[config.mk]
export PLATFORM = asap7
export DESIGN_NAME = fdiv_seq
export DESIGN_NICKNAME = d
export VERILOG_FILES = /design/src/rtl/fdiv_seq.sv
export SDC_FILE = /design/constraint.sdc
export NUM_CORES = 1
export LEC_CHECK = 0
export ABC_CLOCK_PERIOD_IN_PS = 509
export BUFFER_PORTS_ARGS = -buffer_cell BUFx3_ASAP7_75t_R
export CELL_PAD_IN_SITES_DETAIL_PLACEMENT = 1
export CELL_PAD_IN_SITES_GLOBAL_PLACEMENT = 1
export CORE_MARGIN = 2.5
export CORE_UTILIZATION = 39
export CORNER = TC
export DETAILED_ROUTE_END_ITERATION = 10
export HOLD_SLACK_MARGIN = 2.0
export PLACE_DENSITY_LB_ADDON = 0.12
export SYNTH_ARGS = -nofsm -noshare
export SYNTH_HDL_FRONTEND = slang
export SYNTH_SLANG_ARGS = --single-unit
[constraint.sdc]
# times in ps, capacitances in fF
create_clock -name clk -period 509 [get_ports clk]
set_input_delay 25.45 -clock clk [delete_from_list [all_inputs] [get_ports clk]]
set_output_delay 25.45 -clock clk [all_outputs]
set_load 2 [all_outputs]
[src/rtl/fdiv_seq.sv]
// Sequencer for x/y = x * (1/y) over the shared reciprocal ROM and multiplier.
// Optional status flags {dz, uf, busy} are built when FDIV_SEQ_FLAGS_EN is defined.
//
// state | meaning
// IDLE  | ready for operands
// INV   | waiting on the reciprocal ROM, then rebuilding the exponent of 1/y
// MUL   | x and 1/y presented to the multiplier
// DONE  | quotient valid, held until out_ready
module fdiv_seq #(
  parameter int INV_WAIT = 2,
  parameter int MUL_WAIT = 1
) (
  input  logic        clk,
  input  logic        rstn,
  input  logic        in_valid,
  output logic        in_ready,
  input  logic [31:0] in_x,
  input  logic [31:0] in_y,
  output logic        out_valid,
  input  logic        out_ready,
  output logic [31:0] out_q,
  output logic [22:0] finv_m,
  input  logic [31:0] finv_res,
  output logic [31:0] fmul_x,
  output logic [31:0] fmul_y,
  input  logic [31:0] fmul_res
`ifdef FDIV_SEQ_FLAGS_EN
  ,
  output logic [2:0]  flags
`endif
);

  localparam int CNT_MAX = (INV_WAIT > MUL_WAIT) ? INV_WAIT : MUL_WAIT;
  localparam int CW      = (CNT_MAX < 2) ? 1 : $clog2(CNT_MAX);

  typedef enum logic [1:0] {
    IDLE = 2'd0,
    INV  = 2'd1,
    MUL  = 2'd2,
    DONE = 2'd3
  } state_t;

  state_t        state_q, state_d;
  logic [CW-1:0] cnt_q, cnt_d;
  logic [31:0]   x_q, x_d;
  logic          sy_q, sy_d;
  logic [7:0]    ey_q, ey_d;
  logic [31:0]   inv_q, inv_d;
  logic [22:0]   finv_m_q, finv_m_d;
  logic [31:0]   quo_q, quo_d;
  logic signed [9:0] e;
  logic          s_in;
`ifdef FDIV_SEQ_FLAGS_EN
  logic          dz_q, dz_d;
  logic          uf_q, uf_d;
`endif

  always_ff @(posedge clk or negedge rstn) begin
    if (!rstn) begin
      state_q  <= IDLE;
      cnt_q    <= '0;
      x_q      <= '0;
      sy_q     <= 1'b0;
      ey_q     <= '0;
      inv_q    <= '0;
      finv_m_q <= '0;
      quo_q    <= '0;
`ifdef FDIV_SEQ_FLAGS_EN
      dz_q     <= 1'b0;
      uf_q     <= 1'b0;
`endif
    end else begin
      state_q  <= state_d;
      cnt_q    <= cnt_d;
      x_q      <= x_d;
      sy_q     <= sy_d;
      ey_q     <= ey_d;
      inv_q    <= inv_d;
      finv_m_q <= finv_m_d;
      quo_q    <= quo_d;
`ifdef FDIV_SEQ_FLAGS_EN
      dz_q     <= dz_d;
      uf_q     <= uf_d;
`endif
    end
  end

  always_comb begin
    state_d  = state_q;
    cnt_d    = cnt_q;
    x_d      = x_q;
    sy_d     = sy_q;
    ey_d     = ey_q;
    inv_d    = inv_q;
    finv_m_d = finv_m_q;
    quo_d    = quo_q;
`ifdef FDIV_SEQ_FLAGS_EN
    dz_d     = dz_q;
    uf_d     = uf_q;
`endif
    s_in     = in_x[31] ^ in_y[31];
    // ROM returns exponent 126/127 for 1/(1.m); rebias it against y's exponent
    e = $signed({2'b00, finv_res[30:23]}) + 10'sd127 - $signed({2'b00, ey_q});

    case (state_q)
      IDLE: begin
        if (in_valid) begin
          x_d      = in_x;
          sy_d     = in_y[31];
          ey_d     = in_y[30:23];
          finv_m_d = in_y[22:0];
          cnt_d    = CW'(INV_WAIT - 1);
          if (in_y[30:23] == 8'h00) begin
            quo_d   = {s_in, 8'hFF, 23'h0};
            state_d = DONE;
`ifdef FDIV_SEQ_FLAGS_EN
            dz_d    = 1'b1;
`endif
          end else if (in_x[30:23] == 8'h00) begin
            quo_d   = {s_in, 31'h0};
            state_d = DONE;
          end else begin
            state_d = INV;
          end
        end
      end
      INV: begin
        if (cnt_q == '0) begin
          if (e <= 10'sd0) begin
            quo_d   = {x_q[31] ^ sy_q, 31'h0};
            state_d = DONE;
`ifdef FDIV_SEQ_FLAGS_EN
            uf_d    = 1'b1;
`endif
          end else begin
            inv_d   = {sy_q, e[7:0], finv_res[22:0]};
            cnt_d   = CW'(MUL_WAIT - 1);
            state_d = MUL;
          end
        end else begin
          cnt_d = cnt_q - 1'b1;
        end
      end
      MUL: begin
        if (cnt_q == '0) begin
          quo_d   = fmul_res;
          state_d = DONE;
        end else begin
          cnt_d = cnt_q - 1'b1;
        end
      end
      DONE: begin
        if (out_ready) begin
          state_d = IDLE;
`ifdef FDIV_SEQ_FLAGS_EN
          dz_d    = 1'b0;
          uf_d    = 1'b0;
`endif
        end
      end
      default: state_d = IDLE;
    endcase
  end

  assign in_ready  = (state_q == IDLE);
  assign out_valid = (state_q == DONE);
  assign out_q     = quo_q;
  assign finv_m    = finv_m_q;
  assign fmul_x    = (state_q == MUL) ? x_q   : 32'h0;
  assign fmul_y    = (state_q == MUL) ? inv_q : 32'h0;
`ifdef FDIV_SEQ_FLAGS_EN
  assign flags     = {dz_q, uf_q, (state_q != IDLE)};
`endif

endmodule

==> metrics.md, run 1 <==
| Metric | Value |
|---|---|
| Slew HR | `-24.9%` |
| Fin util | `63.1%` |
| GRT Util Overall | `8.91%` |
| RSZ-0062 raised after global routing | `no` |
| Die Wd | `20.9 um` |
| Layout Area Growth over Synthesis | `58.7%` |
| Failing checks | `max-slew violations` |
| Final slew viol count | `80` |
| Post-synth top flop | `DFFASRHQNx1` |
| Vert. Die Dim | `20.9 um` |
| Clock network power share | `15.0%` |
| Maximum vdd ir drop | `4.71 mV` |
| CTS Buf Count | `17` |
| Gate power share | `55.5%` |
| Cell area after synthesis | `98.5 um2` |
| Status | `finished with violations` |
| MaxCap Viol Count | `0` |
| Synth cell count leaders | `NOR2x1, DFFASRHQNx1, AO21x1, INVx1` |
| Port Buffer Count | `251` |
| Worst-path clk slew | `16 ps` |
| Setup TNS | `0 ps` |
| HP Class | `primary input to register` |
| DRT iter0 DRCs | `189` |
| Cells after Synth | `675` |
| Flip-flop and latch count after synthesis | `131` |
| Sw Pwr | `0.000818 W` |
| P_leak | `121 nW` |
| Peak Freq | `2.10 GHz` |
| Power share of the sequential group | `29.5%` |
| TritonCTS clock tree | `done` |
| Largest net degree at the start of global routing | `129` |
| DIE AREA | `437 um2` |
| Fin crit share | `93.7%` |
| Synth top area share | `50.4%` |
| Sw frac | `38.4%` |
| Synth unique cells | `39` |
| Sequential share of the synthesized area | `50.4%` |
| Synth Warn # | `1` |
| Placed cells | `1142` |
| Biggest area consumer among synthesized cells | `DFFASRHQNx1` |
| H-tree Lvls | `4` |
| P per Cell Area | `13600 nW/um2` |
| Number of diodes | `0` |
| Crit. End Element | `register` |
| Antenna-violating nets left | `0` |
| CTS sink count | `131` |
| Synth area leaders | `DFFASRHQNx1, NOR2x1, AO21x1, OA21x2, NAND2x1` |
| Worst Path Max Fanout | `24` |
| Fin crit period | `477 ps` |
| HPWL after detailed placement | `2120 um` |
| Max Buffers Root-to-Sink | `2` |
| Least-Margin Pin Slew | `400 ps` |
| Vias in the first global route | `8591` |
| Final Non-Filler Cells | `1501` |
| Number of vias per cell | `6.08` |
| Row count | `58` |
| Grt ovf | `0` |
| Vias | `9127` |
| Setup Viol. Count Final | `0` |
| First-pass GRT wire length | `4910 um` |
| Starting Density | `39.8%` |
| Final Power | `0.00213 W` |
| Core area | `248 um2` |
| Fillers | `1987` |
| I/O pin total | `253` |
| Root buffer cell | `BUFx4` |
| R2R setup slack | `32 ps` |
| Critical Path AT | `541 ps` |
| Nets | `1505` |
| Worst Setup Start Kind | `register` |
| Share of layout cells above drive strength 1 | `51.1%` |
| Top-count cell post-synth | `NOR2x1` |
| Pint | `0.00131 W` |
| Worst-Skew Late Latency | `83 ps` |
| Clock Skews | `4.85 ps` |
| GPL Wtd Cong | `0.526` |
| Final wirelength | `3470 um` |
| Mean Syn Cell Area | `0.146 um2` |
| Asr flop ratio synth | `100%` |
| Setup Buffers After CTS | `0` |
| Worst setup path class | `register to register` |
| Routed WL per cell | `2.31 um` |
| Hold Vio Cnt, Final | `0` |
| Data required, critical path | `573 ps` |
| TritonRoute pass-1 iters | `4` |
| DRC | `0` |
==> layer usage <==
metal | up-vias | global-route usage (%) | wire length [um]
M5 | 0 | 3.98 | 223
M1 | 3464 | - | -
M7 | - | 0 | 0
M3 | 581 | 16.7 | 1590
M4 | 153 | 5.93 | 487
M2 | 4929 | 17.5 | 1170
M6 | 0 | 0 | 0
==> sequential cells by signal (all words and copies together), names as in the netlist <==
register,cells
state_q,2
sy_q,1
finv_m,23
out_q,32
ey_q,8
cnt_q,1
x_q,32
inv_q,32
==> metrics by stage <==
| step | hold slack (ps) | setup slack, ps | area (um2) |
|---|---|---|---|
| floorplan | 4.29 | 89.4 | 104 |
| global placement | 45.9 | 56.2 | 127 |
| detailed placement | 46.2 | 56.0 | 127 |
| CTS | -38.8 | 33.7 | 150 |
| global route | 4.33 | 9.70 | 156 |
| finish | 7.34 | 32.1 | 156 |
==> worst paths after layout <==
path | depth (start not counted) | endpoint | startpoint
max in group asynchronous | 5 | ey_q[4]$_DFFE_PN0P_ | rstn
min in group asynchronous | 4 | x_q[26]$_DFFE_PN0P_ | rstn
worst min-delay path | 5 | out_q[22]$_DFFE_PN0P_ | fmul_res[22]
worst min register to register | 1 | inv_q[31]$_DFFE_PN0P_ | sy_q$_DFFE_PN0P_
worst max register to register | 13 | inv_q[8]$_DFFE_PN0P_ | ey_q[1]$_DFFE_PN0P_
worst max-delay path | 13 | inv_q[8]$_DFFE_PN0P_ | ey_q[1]$_DFFE_PN0P_
==> worst max-delay path: stages, from the launching register on <==
cell and delay [ps]:
DFFASRHQNx1 62, XNOR2x2 44, NOR2x1 15, INVx1 14, FAx1 37, OAI21x1 21
AOI22x1 27, XNOR2x2 46, AND5x1 22, AO21x2 62, BUFx6f 44, NAND2x1 15
OA21x2 23, BUFx2 17
==> cells in the final DEF, fill, tap and decap left out, types with 6 or more instances in the layout <==
| cell type | instances |
|---|---|
| INVx1 | 64 |
| NAND2x1 | 39 |
| OA21x2 | 39 |
| AOI21x1 | 7 |
| OA211x2 | 6 |
| TIEHIx1 | 131 |
| XNOR2x2 | 12 |
| DFFASRHQNx1 | 131 |
| BUFx3 | 257 |
| AND2x2 | 18 |
| AND4x1 | 26 |
| BUFx10 | 18 |
| AO21x1 | 113 |
| NOR2x1 | 135 |
| BUFx2 | 328 |
==> repair_timing <==
action	4_1_cts	5_1_grt
gates resized for setup	0	0
hold endpoints to repair	199	119
endpoints found under the setup margin	0	0
hold buffers	237	90
==> final cells by class <==
cell class / instances / area [um2] / area share (%)
Timing Repair Buffer: 589 / 47.0 / 30.1
Clock inverter: 9 / 0.831 / 0.531
Inverter: 65 / 2.87 / 1.84
Tap cell: 116 / 3.38 / 2.16
Sequential cell: 131 / 49.7 / 31.8
Multi-Input combinational cell: 437 / 42.5 / 27.2
Tie cell: 131 / 5.73 / 3.66
Clock buffer: 23 / 4.37 / 2.80
==> kinds of logic after synthesis <==
| group | share of synthesized area [%] |
|---|---|
| xor gates and xnor gates | 3.48 |
| other | 0.0444 |
| buffers and inverters | 6.41 |
| and+or+nand+nor | 21.8 |
| AOI/OAI and AO/OA | 17.5 |
| adders and majority gates | 0.340 |
| DFF | 50.4 |
==> power by group through the flow <==
| stage | combinational, W | clock, W | sequential [W] |
|---|---|---|---|
| 2_1_floorplan | 0.000760 | 0 | 0.000610 |
| 5_1_grt | 0.00124 | 0.000330 | 0.000639 |
| 6_report | 0.00118 | 0.000319 | 0.000630 |
| 3_3_place_gp | 0.000997 | 0 | 0.000628 |
| 4_1_cts | 0.00114 | 0.000321 | 0.000625 |
| 3_5_place_dp | 0.00101 | 0 | 0.000629 |
Note: power is estimated with default switching activity, not from simulation.
==> run 2, diff against run 1 <==
--- a/config.mk
+++ b/config.mk
@@ -5,6 +5,7 @@
 export SDC_FILE = /design/constraint.sdc
 export NUM_CORES = 1
 export LEC_CHECK = 0
+export ABC_AREA = 1
 export ABC_CLOCK_PERIOD_IN_PS = 509
 export BUFFER_PORTS_ARGS = -buffer_cell BUFx3_ASAP7_75t_R
 export CELL_PAD_IN_SITES_DETAIL_PLACEMENT = 1
==> run 2 against run 1 <==
Net effect:
- the run now ends clean
- non-clock buffer count is 7 higher
- clock skew is 1.4 ps higher
- critical path depth grew 3
- largest power group unchanged
- maximum frequency shrank 0.15%
- sequential power shrank 3%
- routed wire length grew 7.8%
- critical endpoint is now inv_q[4]$_DFFE_PN0P_
- core utilization fell by 1.9 points
- worst hold slack better by 0.24 ps
- largest cell class is now multi-input gates
- register-to-register slack about the same
- final cell count grew 9.3%
- flip-flop and latch count did not move
==> metrics.md, run 2 <==
| Metric | Value |
|---|---|
| Status | `finished clean` |
| GPL Wtd Cong | `0.529` |
| Setup Viol. Count Final | `0` |
| Number of diodes | `0` |
| Post-CTS Hold Buffers | `263` |
| Fin crit share | `93.8%` |
| Antenna-violating nets left | `0` |
| Post-synth top flop | `DFFASRHQNx1` |
| DIE AREA | `476 um2` |
| Cell area after synthesis | `110 um2` |
| Max Buffers Root-to-Sink | `2` |
| Worst setup path class | `register to register` |
| Post-CTS Resized | `0` |
| Port Buffer Count | `251` |
| Grt ovf | `0` |
| Delay-heaviest family, CP | `simple AND/OR/NAND/NOR gates` |
| Final wirelength | `3740 um` |
| Delay of the slowest cell on the worst path | `73 ps` |
| Synth Warn # | `1` |
| Data required, critical path | `572 ps` |
| Biggest area consumer among synthesized cells | `DFFASRHQNx1` |
| Least-Margin Pin Slew | `216 ps` |
| Critical-path cell list | `XOR2x2, NAND2x1, FAx1, OR2x2, NOR2x1, OAI21x1, NOR2x1, NAND2x1, NOR2x1, NAND2x1, OAI21x1, NOR2x2, BUFx6f, NAND3x1, BUFx2, NAND2x1` |
| TritonCTS clock tree | `done` |
| Synth area leaders | `DFFASRHQNx1, NAND2x1, NOR2x1, AO21x1, NAND3x1` |
| Multi-input gate area | `51.6 um2` |
| CTS sink count | `131` |
| Setup ws final | `31.4 ps` |
| First-pass GRT wire length | `5480 um` |
| Flip-flop and latch count after synthesis | `131` |
| Layout Area Growth over Synthesis | `52.9%` |
| Synth cell count leaders | `DFFASRHQNx1, NAND2x1, NOR2x1, INVx1, AO21x1` |
| Cells after Synth | `809` |
| Sequential share of the synthesized area | `45.0%` |
| Top-count cell post-synth | `DFFASRHQNx1` |
| Row count | `61` |
| Root buffer cell | `BUFx4` |
| Worst Path Max Fanout | `32` |
| Most frequent cells in the layout | `BUFx2, BUFx3, DFFASRHQNx1, TIEHIx1, NAND2x1` |
| P_leak | `129 nW` |
| Nets | `1638` |
| Clock Skews | `6.25 ps` |
| GRT Util Overall | `9.11%` |
| TritonRoute pass-1 iters | `4` |
| Share of layout cells above drive strength 1 | `45.0%` |
| Commonest non-fill, non-tap cell in the layout | `BUFx2` |
| Fin crit period | `478 ps` |
| Starting Density | `40.1%` |
| Die Wd | `21.8 um` |
| Most used cell, CP | `NAND2x1` |
| Slowest CP cell | `DFFASRHQNx1` |
| Fin util | `61.2%` |
| Register area | `49.7 um2` |
| Routed WL per cell | `2.28 um` |
| Number of vias per cell | `6.00` |
| Asr flop ratio synth | `100%` |
| DRT iter0 DRCs | `118` |
| Vias | `9838` |
| HPWL after detailed placement | `2300 um` |
| Largest net degree at the start of global routing | `83` |
| I/O pin total | `253` |
| Worst Path Buf+Inv | `2` |
| Maximum vdd ir drop | `4.66 mV` |
| Mean Syn Cell Area | `0.137 um2` |
| Crit. End Element | `register` |
| DRC | `0` |
| Post-Place Setup Slack | `44.8 ps` |
| Worst-Skew Late Latency | `84 ps` |
| Core area | `276 um2` |
| Hold Vio Cnt, Final | `0` |
| Slew HR | `32.5%` |
| MaxCap Viol Count | `0` |
| Setup TNS | `0 ps` |
| Vert. Die Dim | `21.8 um` |
| Synth top area share | `45.0%` |
| Synth unique cells | `28` |
| Peak Freq | `2.09 GHz` |
| Setup Buffers After CTS | `0` |
| RSZ-0062 raised after global routing | `no` |
| HP Class | `primary input to register` |
| Critical Path AT | `541 ps` |
| CTS Buf Count | `17` |
| Worst Setup Start Kind | `register` |
| Final slew viol count | `0` |
| H-tree Lvls | `4` |
| Fillers | `2238` |
| P per Cell Area | `13700 nW/um2` |
| Vias in the first global route | `9383` |
| Worst-path clk slew | `17 ps` |
-- run 2: worst paths after layout --
kind | from | to | slack [ps] | depth (start not counted)
worst max register to register | ey_q[1]$_DFFE_PN0P_ | inv_q[4]$_DFFE_PN0P_ | 31 | 16
worst max-delay path | ey_q[1]$_DFFE_PN0P_ | inv_q[4]$_DFFE_PN0P_ | 31 | 16
worst min register to register | inv_q[13]$_DFFE_PN0P_ | inv_q[13]$_DFFE_PN0P_ | 66 | 3
max in group asynchronous | rstn | inv_q[7]$_DFFE_PN0P_ | 380 | 5
min in group asynchronous | rstn | finv_m[2]$_DFFE_PN0P_ | 12 | 4
worst min-delay path | fmul_res[31] | out_q[31]$_DFFE_PN0P_ | 8 | 5
-- run 2: worst min-delay path: cells and delay by family --
| kind | cells | cell delay, ps |
|---|---|---|
| compound gates | 1 | 27 |
| buf+inv | 2 | 32 |
| simple gates | 2 | 21 |
-- run 2: metrics by stage --
| stage | instance area [um2] | hold slack, ps | total power [W] | instances |
|---|---|---|---|---|
| after floorplan | 116 | 4.29 | 0.00158 | 939 |
| after global placement | 139 | 48.6 | 0.00185 | 1276 |
| after detailed placement | 139 | 48.9 | 0.00186 | 1276 |
| after CTS | 164 | -28.0 | 0.00230 | 1571 |
| after global routing | 169 | 5.38 | 0.00242 | 1640 |
| final | 169 | 7.58 | 0.00232 | 1640 |
-- run 2: power by group --
part | internal (W) | switching [W]
clock network | 0.000161 | 0.000151
registers | 0.000514 | 0.0000987
logic | 0.000622 | 0.000773
-- run 2: layout make-up --
class | instances | share of cell area (%)
flip-flops and latches | 131 | 29.4
clock buffers | 18 | 2.10
tie cells | 131 | 3.39
well taps | 122 | 2.11
clock inverters | 14 | 1.24
inverters | 112 | 2.94
multi-input cells | 516 | 30.6
repair buffers | 596 | 28.2
-- run 2: logic make-up after synthesis --
| group | Yosys count | share of synthesized area, % |
|---|---|---|
| buf+inv | 161 | 8.27 |
| other cells | 1 | 0.0396 |
| flops | 131 | 45.0 |
| xor+xnor | 20 | 2.93 |
| fa+ha+maj | 1 | 0.185 |
| compound gates | 128 | 11.5 |
| simple gates | 367 | 32.1 |
-- run 2: metal layers --
metal	up-vias	wire, um	share of wire (%)	GRT usage, %
M1	3763	-	-	-
M3	614	1720	46	17.1
M4	133	571	15	6.41
M2	5326	1250	34	18.2
M5	2	194	5.2	3.32
M7	-	0	0	0
M6	0	0	0	0
